<file path="src/rtl/data_cache_pkg.sv">
// Shared definitions for the direct-mapped data cache: field widths,
// FSM state encoding, CPU address layout and a byte-select helper.
package data_cache_pkg;

  localparam int unsigned NUM_BLOCKS  = 8;
  localparam int unsigned BLOCK_BYTES = 4;
  localparam int unsigned BYTE_W      = 8;
  localparam int unsigned TAG_W       = 3;
  localparam int unsigned IDX_W       = 3;
  localparam int unsigned OFF_W       = 2;
  localparam int unsigned ADDR_W      = TAG_W + IDX_W + OFF_W;
  localparam int unsigned BLOCK_W     = BLOCK_BYTES * BYTE_W;
  localparam int unsigned MEM_ADDR_W  = TAG_W + IDX_W;

  typedef enum logic [1:0] {
    ST_IDLE      = 2'd0,
    ST_WRITEBACK = 2'd1,
    ST_FETCH     = 2'd2
  } state_t;

  // CPU byte address split into cache fields
  typedef struct packed {
    logic [TAG_W-1:0] tag;
    logic [IDX_W-1:0] index;
    logic [OFF_W-1:0] offset;
  } cpu_addr_t;

  // Select byte 'off' of a line; byte0 lives in [7:0]
  function automatic logic [BYTE_W-1:0] block_byte(input logic [BLOCK_W-1:0] line,
                                                   input logic [OFF_W-1:0]   off);
    logic [BYTE_W-1:0] b;
    b = '0;
    for (int unsigned i = 0; i < BLOCK_BYTES; i++) begin
      if (off == OFF_W'(i)) b = line[i*BYTE_W +: BYTE_W];
    end
    return b;
  endfunction

endpackage

</file>
<file path="src/rtl/data_cache_array.sv">
// Storage for the data cache: valid/dirty bits (async cleared), tags and
// line data (never cleared). Combinational read of one line, one full-line
// fill port and one byte store port into the line currently being read.
// Ports:
//   CLK, RESET                       clock, async active-high reset
//   rd_index                         line selected for read and for stores
//   rd_valid/rd_dirty/rd_tag/rd_data contents of the selected line
//   fill_en/fill_index/fill_tag/fill_data   line refill from memory
//   store_en/store_offset/store_data        byte store into rd_index line
module data_cache_array
  import data_cache_pkg::*;
(
  input  logic               CLK,
  input  logic               RESET,
  input  logic [IDX_W-1:0]   rd_index,
  output logic               rd_valid,
  output logic               rd_dirty,
  output logic [TAG_W-1:0]   rd_tag,
  output logic [BLOCK_W-1:0] rd_data,
  input  logic               fill_en,
  input  logic [IDX_W-1:0]   fill_index,
  input  logic [TAG_W-1:0]   fill_tag,
  input  logic [BLOCK_W-1:0] fill_data,
  input  logic               store_en,
  input  logic [OFF_W-1:0]   store_offset,
  input  logic [BYTE_W-1:0]  store_data
);

  logic [NUM_BLOCKS-1:0] valid_q;
  logic [NUM_BLOCKS-1:0] dirty_q;
  logic [TAG_W-1:0]      tag_q  [NUM_BLOCKS];
  logic [BLOCK_W-1:0]    data_q [NUM_BLOCKS];

  // Line status; fill and store are never active in the same cycle
  always_ff @(posedge CLK or posedge RESET) begin
    if (RESET) begin
      valid_q <= '0;
      dirty_q <= '0;
    end else if (fill_en) begin
      valid_q[fill_index] <= 1'b1;
      dirty_q[fill_index] <= 1'b0;
    end else if (store_en) begin
      dirty_q[rd_index] <= 1'b1;
    end
  end

  // Tag and data payload, left untouched by reset
  always_ff @(posedge CLK) begin
    if (fill_en) begin
      tag_q[fill_index]  <= fill_tag;
      data_q[fill_index] <= fill_data;
    end else if (store_en) begin
      for (int unsigned b = 0; b < BLOCK_BYTES; b++) begin
        if (store_offset == OFF_W'(b)) data_q[rd_index][b*BYTE_W +: BYTE_W] <= store_data;
      end
    end
  end

  assign rd_valid = valid_q[rd_index];
  assign rd_dirty = dirty_q[rd_index];
  assign rd_tag   = tag_q[rd_index];
  assign rd_data  = data_q[rd_index];

endmodule

</file>
<file path="src/rtl/data_cache.sv">
// Direct-mapped, write-back, write-allocate data cache between the CPU
// memory port and a 32-bit block memory. Hits complete with no stall;
// misses stall the CPU through BUSYWAIT while a dirty victim is written back
// and the missing block is fetched.
// Ports:
//   CLK, RESET              clock, async active-high reset
//   READ, WRITE             CPU load/store strobes (both high = load)
//   ADDRESS, WRITE_DATA     CPU byte address {tag,index,offset} and store data
//   READ_DATA, BUSYWAIT     load data (combinational on hit), CPU stall
//   MEM_READ, MEM_WRITE     registered block fetch / write-back requests
//   MEM_ADDRESS             registered block address {tag,index}
//   MEM_WRITEDATA           registered victim block, byte0 in [7:0]
//   MEM_READDATA            fetched block, byte0 in [7:0]
//   MEM_BUSYWAIT            memory busy, completion on first edge it is low
module data_cache
  import data_cache_pkg::*;
(
  input  logic                  CLK,
  input  logic                  RESET,
  input  logic                  READ,
  input  logic                  WRITE,
  input  logic [ADDR_W-1:0]     ADDRESS,
  input  logic [BYTE_W-1:0]     WRITE_DATA,
  output logic [BYTE_W-1:0]     READ_DATA,
  output logic                  BUSYWAIT,
  output logic                  MEM_READ,
  output logic                  MEM_WRITE,
  output logic [MEM_ADDR_W-1:0] MEM_ADDRESS,
  output logic [BLOCK_W-1:0]    MEM_WRITEDATA,
  input  logic [BLOCK_W-1:0]    MEM_READDATA,
  input  logic                  MEM_BUSYWAIT
);

  state_t             state;
  cpu_addr_t          addr_f;
  logic               line_valid;
  logic               line_dirty;
  logic [TAG_W-1:0]   line_tag;
  logic [BLOCK_W-1:0] line_data;
  logic [TAG_W-1:0]   miss_tag;
  logic               hit;
  logic               req;
  logic               store_en;
  logic               fill_en;

  assign addr_f = cpu_addr_t'(ADDRESS);

  data_cache_array u_array (
    .CLK          (CLK),
    .RESET        (RESET),
    .rd_index     (addr_f.index),
    .rd_valid     (line_valid),
    .rd_dirty     (line_dirty),
    .rd_tag       (line_tag),
    .rd_data      (line_data),
    .fill_en      (fill_en),
    .fill_index   (MEM_ADDRESS[IDX_W-1:0]),
    .fill_tag     (miss_tag),
    .fill_data    (MEM_READDATA),
    .store_en     (store_en),
    .store_offset (addr_f.offset),
    .store_data   (WRITE_DATA)
  );

  // Hit detection, CPU stall and load data; READ has priority over WRITE
  always_comb begin
    hit       = line_valid && (line_tag == addr_f.tag);
    req       = READ || WRITE;
    BUSYWAIT  = req && !RESET && !((state == ST_IDLE) && hit);
    store_en  = (state == ST_IDLE) && hit && WRITE && !READ;
    fill_en   = (state == ST_FETCH) && !MEM_BUSYWAIT;
    READ_DATA = '0;
    if (READ && !RESET && (state == ST_IDLE) && hit) READ_DATA = block_byte(line_data, addr_f.offset);
  end

  // Miss handling FSM with registered memory-port outputs. The miss tag is
  // captured at miss time so a withdrawn request still fills the right line.
  always_ff @(posedge CLK or posedge RESET) begin
    if (RESET) begin
      state         <= ST_IDLE;
      MEM_READ      <= 1'b0;
      MEM_WRITE     <= 1'b0;
      MEM_ADDRESS   <= '0;
      MEM_WRITEDATA <= '0;
      miss_tag      <= '0;
    end else begin
      case (state)
        ST_IDLE: begin
          if (req && !hit) begin
            miss_tag <= addr_f.tag;
            if (line_valid && line_dirty) begin
              state         <= ST_WRITEBACK;
              MEM_WRITE     <= 1'b1;
              MEM_ADDRESS   <= {line_tag, addr_f.index};
              MEM_WRITEDATA <= line_data;
            end else begin
              state       <= ST_FETCH;
              MEM_READ    <= 1'b1;
              MEM_ADDRESS <= {addr_f.tag, addr_f.index};
            end
          end
        end
        ST_WRITEBACK: begin
          if (!MEM_BUSYWAIT) begin
            state       <= ST_FETCH;
            MEM_WRITE   <= 1'b0;
            MEM_READ    <= 1'b1;
            MEM_ADDRESS <= {miss_tag, MEM_ADDRESS[IDX_W-1:0]};
          end
        end
        ST_FETCH: begin
          if (!MEM_BUSYWAIT) begin
            state    <= ST_IDLE;
            MEM_READ <= 1'b0;
          end
        end
        default: begin
          state     <= ST_IDLE;
          MEM_READ  <= 1'b0;
          MEM_WRITE <= 1'b0;
        end
      endcase
    end
  end

endmodule

</file>
<file path="config.mk">
export PLATFORM = ihp-sg13g2
export DESIGN_NAME = data_cache
export DESIGN_NICKNAME = d
export VERILOG_FILES = /design/src/rtl/data_cache_pkg.sv /design/src/rtl/data_cache_array.sv /design/src/rtl/data_cache.sv
export SDC_FILE = /design/constraint.sdc
export NUM_CORES = 1
export LEC_CHECK = 0
export ABC_AREA = 1
export BUFFER_PORTS_ARGS = -buffer_cell sg13g2_buf_2
export CORE_MARGIN = 20
export CORE_UTILIZATION = 46
export DETAILED_ROUTE_END_ITERATION = 6
export PLACE_DENSITY_LB_ADDON = 0.2
export SLEW_MARGIN = 20
export SYNTH_ARGS = -nofsm -noshare
export SYNTH_HDL_FRONTEND = slang
export SYNTH_SLANG_ARGS = --single-unit
</file>
<file path="constraint.sdc">
create_clock -name CLK -period 2.45 [get_ports CLK]
set_input_delay 0.3675 -clock CLK [delete_from_list [all_inputs] [get_ports CLK]]
set_output_delay 0.3675 -clock CLK [all_outputs]
set_load 0.01 [all_outputs]
</file>
======== Word level (Yosys, flattened, before mapping) ========
Memory sizes are Yosys's and may differ from the RTL's.
Index checks and enable logic that the tools add are counted.
word-level totals
  memory bits (writable) .................. 280
  output and inout bits ................... 49
  word-level logic and storage cells ...... 117
  memories kept ........................... 2
  bits in registers ....................... 61
memories
  memory          words  bits a word  rd ports  clocked after Yosys merged registers in  wr ports  line                    source
  u_array.data_q  8      32           1         0                                        1         data_cache_array.sv:32  logic [BLOCK_W-1:0] data_q [NUM_BLOCKS];
  u_array.tag_q   8      3            1         0                                        1         data_cache_array.sv:31  logic [TAG_W-1:0] tag_q [NUM_BLOCKS];
operators by class
  eq/ne operators ......................... 11
  bitwise operators ....................... 6
  reductions and logical operators ........ 32
  magnitude comparators ................... 4
  multiplexer cells ....................... 53
operators by type and width
  kind                                                                           count
  8-bit two-way mux                                                              7
  32-bit two-way mux                                                             1
  32-bit OR reduction                                                            1
  1-bit two-way mux                                                              28
  6-bit two-way mux                                                              3
  8-bit bitwise OR                                                               2
  1-bit logical AND                                                              14
  6-bit case mux with 2 select lines                                             1
  3-bit AND reduction                                                            4
  8-bit AND                                                                      1
  3-bit by 4-bit less-than comparator with 1-bit output (second input constant)  2
  2-bit two-way mux                                                              4
  8-bit inverter                                                                 1
  4-bit AND reduction                                                            2
  1-bit binary-select mux with 3-bit select                                      2
  1-bit demux with 3-bit select                                                  2
  2-bit == test (second input constant)                                          3
  3-bit by 1-bit >= comparator with 1-bit output (second input constant)         2
  2-bit != test (second input constant)                                          3
  1-bit case mux with 3 select lines                                             2
  2-bit case mux with 3 select lines                                             1
  1-bit logical NOT                                                              5
  2-bit by 1-bit == test with 1-bit output (second input constant)               2
  2-bit logical NOT                                                              2
  other kinds (8)                                                                11

======== Logic depth before layout (Yosys ltp) ========
Gate-level depths: netlist of the first run.
  depth in word-level cells ............... 11
  mapped depth ............................ 23
  depth with buffers taken out ............ 20

======== By module ========
From an unflattened synthesis of the first run, not the netlist that was laid out.
unflattened totals
  cells, all modules ...................... 2,142
  area total of the unflattened synthesis .. 32,623.9 um^2
by module, submodules not included
  module            area each (um^2)  cells an instance  times used
  data_cache_array  28,672.7          1,889              1
  data_cache        3,951.2           253                1

======== Least setup slack after synthesis of the first run ========
OpenSTA, ideal clock, no wires.
  path type ............................... input to output
  start ................................... input port RESET
  end ..................................... output port READ_DATA[0]
  required time ........................... 2,082 ps
  path buffers ............................ 1
  setup slack ............................. 291 ps
  arrival ................................. 1,792 ps
  stages on the path ...................... 4
  cell sequence ........................... inv_1 nand4_1 buf_1 a21oi_1
on the way
  word-level cells in the longest chain between the ends .. 5
ends and longest elaborated chain
  element                             line              source
  start: declaration                  data_cache.sv:19  input logic RESET,
  1-bit logical NOT (no source line)  -
  1-bit logical AND (3 in series)     data_cache.sv:73  if (READ && !RESET && (state == ST_IDLE) && hit) READ_DATA = block_byte(line_data, addr_f.offset);
  8-bit two-way mux                   data_cache.sv:73
  end: declaration                    data_cache.sv:24  output logic [BYTE_W-1:0] READ_DATA,
Every way passes these cells.

======== Worst setup path in the final report of the first run ========
  start ................................... input port ADDRESS[3]
  end ..................................... output port READ_DATA[2]
on the way
  word-level cells in the longest chain between the ends .. 6
ends and longest elaborated chain
  element                          line                  source
  start: declaration               data_cache.sv:22      input logic [ADDR_W-1:0] ADDRESS,
  memory 8 x 32 bit                -
  8-bit two-way mux (4 in series)  data_cache_pkg.sv:34  if (off == OFF_W'(i)) b = line[i*BYTE_W +: BYTE_W];
  8-bit two-way mux *              data_cache.sv:73
Every way passes the cells marked *; elsewhere a longest branch is shown, timed or not. The select of a mux whose other input is x is not followed.

==> results by group, run 1 <==
Status
  – Outcome: finished, final reports clean

Global route
  – First-pass GRT wire length: approximately 120 mm
  – Global route overflow: 0
  – Total GRT Usage: a little over a tenth
  – Pin count of the biggest net entering global routing: 9
  – Initial antenna violation count: 0
  – Number of global-route vias before repair: 16400

Critical path
  – R2r worst-path depth: 18
  – Setup CP Type: in -> out
  – Worst path arrival time: approximately 2.1 ns
  – Worst R2R Setup Slack: between 0.3 and 0.4 ns
  – Req. time, crit path: about 2.1 ns
  – Reg-to-Reg Start: u_array.tag_q[1][0]
  – RR Endpoint: u_array.data_q[7][27]
  – Worst setup SP type: input pin
  – CP endpoint kind: output port
  – Crit path max fanout: 8

Yosys
  – Post-synthesis sequential area ratio: 48.50%
  – Mean Syn Cell Area: 17.73 µm²
  – Synth Flop Type: dfrbpq_1
  – Cell variety after synth: 25
  – Flops & latches, synth: ~340
  – Cells after synthesis: 1943
  – Synthesized cell area: roughly 34000 µm²
  – Yosys warns: 1

Placement
  – Post-DP HPWL: 65.01 mm
  – Global placement routability congestion: around 0.52
  – Dpl cells: roughly 2500
  – Pre-CTS setup slack: -0.1962 ns
  – Placed Area: ~38000 µm²
  – # port buffers: roughly 100

Power
  – Logic gate share of total power: 27.4%
  – Clock Power Share: between 20% and 30%
  – Power density cells: 575.3 nW/µm²
  – Static Leak: ~2.3 µW
  – Peak supply drop: roughly 16 mV
  – Sequential share of power: a little over half
  – Sw Pwr: approximately 6400 µW
  – Cell Int Power: roughly 17000 µW
  – Sw Ratio: ~27%

Finish
  – Share of layout cells above drive strength 1: 28.29%
  – Commonest cells after routing, fill and taps aside: dfrbpq_1, nand2_2, nand4_1
  – Commonest non-fill, non-tap cell in the layout: dfrbpq_1
  – Ant. Diodes: 0
  – Layout Utilization: around 56%
  – Final Non-Filler Cells: 2595
  – Nets@finish: ~2600
  – # fillers: between 4000 and 5000
  – Layout area overhead: 18.30%
  – Post-route cell area: 40760 µm²

Timing
  – Setup violations, final: 0
  – RSZ-0062 raised after global routing: yes
  – Final hold viol count: 0
  – Slew HR: 69.07%
  – Final hold slack: approximately 0.26 ns
  – Achievable Freq: 411.6 MHz
  – Fin Clk Skew: 0.008607 ns
  – Worst-margin pin slew: between 0.7 and 0.8 ns
  – Final Max Slew Viols: 0
  – Final worst slack: 0.02067 ns
  – Tmin final: 2.429 ns
  – Max-fanout violation count: 0
  – Final period util: around 99%

Floorplan
  – Core ar.: 73300 µm²
  – # rows: 71
  – Die Wd: approximately 310 µm
  – Die height: 313.7 µm
  – Initial cell density of the core: 47.00%
  – Tapcell Cnt: 0
  – Die area: approximately 98000 µm²
  – Top Ports: about 100

Hold path
  – Hold Path End: state[0]
  – Hold Path Depth: 3
  – Min-Delay Path Class: in -> reg
  – Min-delay src: MEM_BUSYWAIT

Clock network
  – Clock slew at reported path FFs: around 0.03 ns
  – Root Buffer: buf_8
  – Clk sink count: 341
  – Skew-Pair Late Insertion Delay: roughly 0.33 ns
  – CTS tree: done
  – CTS Hold Buffers Added: 0
  – Clock buffers created by TritonCTS: 52
  – H-tree levels: 3
  – Buffer depth of the longest clock path: 3

Routing
  – Vias/cell: between 6 and 7
  – WL/cell: about 32 µm
  – Metal3 wire length: 37.73 mm
  – Post-route ant nets: 0
  – Routed WL: 82.56 mm
  – Metal4 WL: approximately 4.4 mm
  – DRC Markers: 0
  – Metal2 WL: 40.36 mm
  – Initial DRC Count: 1046
  – Via count: ~16000
  – DRT Pass-1 Iters: 5

Run
  – Number of max-cap violations: 0
## critical path, stage by stage
cell and delay, ns:
buf_2 0.12, buf_4 0.14, nor3_2 0.06, buf_2 0.16, buf_2 0.17, buf_1 0.14
a22oi_1 0.12, nand4_1 0.13, buf_2 0.12, and2_1 0.07, a21oi_1 0.17, a21oi_1 0.16
buf_2 0.12
## stage by stage
| step | setup TNS, ns | power [µW] |
|---|---|---|
| final | 0 | 23450 |
| after detailed placement | -12.65 | 18500 |
| after global routing | -0.07738 | 24430 |
| after floorplan | 0 | 16850 |
| after global placement | -6.053 | 18340 |
| after CTS | 0 | 23360 |
## sequential cells by signal (all words and copies together) (netlist names)
signal / count
u_array.data_q: 256
MEM_WRITEDATA: 32
u_array.tag_q: 24
u_array.dirty_q: 8
u_array.valid_q: 8
MEM_ADDRESS: 6
miss_tag: 3
state: 2
MEM_READ: 1
MEM_WRITE: 1
## cell usage after synthesis, drive strengths merged (2+ instances only)
cell type	n	area [µm²]
nand2	622	5708
dfrbpq	341	16710
nand4	294	3201
buf	216	4144
a22oi	140	1519
nand3	58	526.2
o21ai	54	489.9
a21oi	53	480.8
nor2	51	399.2
inv	47	293.9
mux2	35	635.0
and2	8	72.58
nor4	8	87.09
or2	7	63.50
nor3	5	81.65
nand2b	2	18.14
## cells by family (layout without fill, tap and decap cells)
kind of cell	after synthesis	count (layout)	share of synthesized area [%]
AND/OR/NAND/NOR	1056	1056	29.52
AO/OA/AOI/OAI	247	247	7.228
buffers and inverters	263	636	12.88
other	1	280	0.02107
flip-flops	341	341	48.50
multiplexers	35	35	1.844
## power by group through the flow
stage	registers (µW)	clock network (µW)	logic (µW)
finish	12200	4820	6430
detailed placement	12200	0	6260
CTS	12200	4850	6320
global route	12400	5040	7020
global placement	12200	0	6130
floorplan	11900	0	4960
## per-layer routing
| layer | GRT usage, % | vias to the layer above | part of all wire (%) |
|---|---|---|---|
| Metal2 | 26.01 | 7592 | 49 |
| Metal4 | 0.3513 | 10 | 5.3 |
| Metal3 | 17.78 | 654 | 46 |
| Metal5 | 0 | - | 0.071 |
| Metal1 | - | 8103 | - |
## cell type report
class	instances	area, µm²	share of cell area [%]
Clock buffer	58	2413	5.921
Inverter	47	295.7	0.7257
Multi-Input combinational cell	1338	13310	32.66
Sequential cell	341	16710	40.99
Tie cell	280	2032	4.986
Timing Repair Buffer	531	5998	14.72
## worst max-delay path by stage
stage	startpoint	end	slack, ns	depth (start not counted)
4_1_cts	ADDRESS[3]	READ_DATA[4]	0.002	12
3_5_place_dp	ADDRESS[3]	u_array.data_q[3][12]	-0.20	21
5_1_grt	ADDRESS[3]	READ_DATA[2]	-0.06	13
6_report	ADDRESS[3]	READ_DATA[2]	0.02	13
3_3_place_gp	ADDRESS[3]	u_array.data_q[3][0]	-0.13	22
2_1_floorplan	RESET	READ_DATA[0]	0.29	4
## timing repair
item	in CTS	in global routing
cloned	0	0
setup endpoints to repair	4	18
pin swaps	4	8
gates resized for setup	0	14
setup buffers	7	9
Power figures use the tool's default switching activity.
==> inputs of run 2 (changes only) <==
--- a/config.mk
+++ b/config.mk
@@ -7,9 +7,10 @@
 export LEC_CHECK = 0
 export ABC_AREA = 1
 export BUFFER_PORTS_ARGS = -buffer_cell sg13g2_buf_2
-export CORE_MARGIN = 20
+export CORE_MARGIN = 25
 export CORE_UTILIZATION = 46
 export DETAILED_ROUTE_END_ITERATION = 6
+export HOLD_SLACK_MARGIN = 0.1
 export PLACE_DENSITY_LB_ADDON = 0.2
 export SLEW_MARGIN = 20
 export SYNTH_ARGS = -nofsm -noshare
==> run 2 against run 1 <==
Fmax grew 3.5%; final area shrank 1.3%; non-clock buffer count shrank 6; global-route usage shrank 0.61 points; critical path type unchanged.
==> results by group, run 2 (synthesis gave the netlist of run 1 again) <==
Timing
  – Setup violations, final: 0
  – Fin Clk Skew: around 0.011 ns
  – Worst-margin pin slew: 0.7265 ns
  – Final hold viol count: 0
  – Final period util: 95.77%
  – Final Max Slew Viols: 0
  – Max-fanout violation count: 0
  – Slew HR: just over 70%
  – Achievable Freq: 426.2 MHz
  – Tmin final: 2.346 ns

Critical path
  – Worst setup SP type: input pin
  – Worst R2R Setup Slack: around 0.26 ns
  – CP endpoint kind: output port
  – Req. time, crit path: roughly 2.1 ns
  – Crit path max fanout: 7
  – Setup CP Type: in -> out
  – R2r worst-path depth: 19
  – Reg-to-Reg Start: u_array.tag_q[1][1]
  – RR Endpoint: u_array.data_q[0][9]
  – Worst path arrival time: between 1.5 and 2 ns

Floorplan
  – Initial cell density of the core: between 40% and 50%
  – Die area: around 100000 µm²
  – # rows: between 70 and 80
  – Die height: between 300 and 400 µm
  – Core ar.: 74330 µm²
  – Tapcell Cnt: 0
  – Top Ports: ~100
  – Die Wd: between 300 and 400 µm

Hold path
  – Hold Path Depth: 3
  – Min-Delay Path Class: in -> reg
  – Min-delay src: ADDRESS[3]
  – Hold Path End: MEM_ADDRESS[1]

Finish
  – Max reg flops: between 200 and 300
  – Commonest non-fill, non-tap cell in the layout: dfrbpq_1
  – Reg with most FFs: u_array.data_q
  – Layout area overhead: 16.81%
  – Largest regs: u_array.data_q: 256 flops, MEM_WRITEDATA: 32 flops, u_array.tag_q: 24 flops
  – Register area: between 15000 and 20000 µm²
  – # fillers: slightly above 4000
  – Share of layout cells above drive strength 1: between 20% and 30%
  – Post-route cell area: 40240 µm²
  – Final Non-Filler Cells: ~2600
  – Commonest cells after routing, fill and taps aside: dfrbpq_1, nand2_2, nand4_1
  – Area occupied by multi-input gates: 13320 µm²
  – Nets@finish: 2638
  – Ant. Diodes: 0

Global route
  – First-pass GRT wire length: 122.1 mm
  – Initial antenna violation count: 0
  – Number of global-route vias before repair: between 15000 and 20000
  – Global route overflow: 0
  – GRT busiest layer: Metal2
  – Grt Metal4 use: less than 1%
  – GRT Metal2 Usage: roughly a quarter
  – Total GRT Usage: between 10 and 15%
  – Pin count of the biggest net entering global routing: 9
  – Metal3 Use GR: 16.64%

Placement
  – Placed Area: 37430 µm²
  – Global placement routability congestion: 0.5103
  – Dpl cells: 2505
  – Post-DP HPWL: about 65 mm
  – # port buffers: approximately 100

Routing
  – Routed WL: 82.87 mm
  – DRT Pass-1 Iters: 5
  – Via count: 16310
  – WL/cell: roughly 32 µm
  – Initial DRC Count: roughly 1200
  – Post-route ant nets: 0
  – DRC Markers: 0
  – Vias/cell: 6.299

Clock network
  – H-tree levels: 3
  – Buffer depth of the longest clock path: 3
  – Clock buffers created by TritonCTS: 52
  – Skew-Pair Late Insertion Delay: around 0.34 ns
  – Clock slew at reported path FFs: about 0.020 ns
  – Clk sink count: ~340
  – Root Buffer: buf_8
  – CTS tree: done

Power
  – Clock Power Share: approximately a fifth
  – Sequential share of power: approximately 52%
  – Logic gate share of total power: a little over a quarter
  – Power density cells: 575.0 nW/µm²
  – Peak supply drop: about 16 mV
  – Static Leak: 2.403 µW
  – Cell Int Power: around 17000 µW
  – Sw Ratio: a little over a quarter
  – Sw Pwr: approximately 6300 µW

Status
  – Outcome: finished, final reports clean

Run
  – Number of max-cap violations: 0
[run 2: stage by stage]
step	power, µW	hold slack [ns]	worst slack, ns	util [%]	setup TNS, ns
after floorplan	16850	0.2660	0.2908	-	0
after global placement	18010	0.2758	-0.2069	50.36	-16.57
after detailed placement	18180	0.2789	-0.1974	50.36	-18.80
after CTS	23070	0.2150	0.002842	53.84	0
after global routing	24120	0.2121	-0.01598	54.13	-0.06697
final	23140	0.2492	0.1037	54.13	0
[run 2: area by class of cell]
cell class	instances	area share, %
clock buffer	58	5.997
inverter	47	0.7305
multi-input combinational	1338	33.09
sequential	341	41.51
tie	280	5.050
timing repair buffer	525	13.62
[run 2: power by group through the flow]
stage	clock network, µW	logic (µW)	registers [µW]
after floorplan	0	4960	11900
after global placement	0	5910	12100
after detailed placement	0	6030	12200
after CTS	4850	6110	12100
after global routing	5050	6770	12300
final	4840	6190	12100
[run 2: worst max-delay path by stage]
stage               slack (ns)       start  depth (start not counted)              endpoint
finish                    0.10  ADDRESS[3]                         14          READ_DATA[5]
global route             -0.02  ADDRESS[2]                         22  u_array.data_q[0][9]
CTS                      0.003  ADDRESS[2]                         12          READ_DATA[0]
detailed placement       -0.20  ADDRESS[2]                         11          READ_DATA[4]
global placement         -0.21  ADDRESS[2]                         11          READ_DATA[4]
floorplan                 0.29       RESET                          4          READ_DATA[0]
[run 2: what timing repair did]
action / 4_1_cts / 5_1_grt
hold buffers: 0 / 0
setup buffers: 16 / 11
pin swaps: 9 / 13
setup endpoints to repair: 8 / 198
resized for setup: 8 / 19
[run 2: worst max-delay path, stage by stage]
cell,delay [ns]
buf_4,0.11
inv_8,0.04
nor3_2,0.11
buf_8,0.11
buf_1,0.26
buf_1,0.24
a22oi_1,0.11
nand4_1,0.08
buf_4,0.11
buf_4,0.10
a22oi_1,0.06
a21oi_1,0.09
buf_4,0.12
buf_2,0.09
[run 2: layer usage]
metal   up-vias  wire (µm)
Metal1     8070          -
Metal2     7606      41240
Metal4       13       4513
Metal5        -        105
Metal3      619      37010
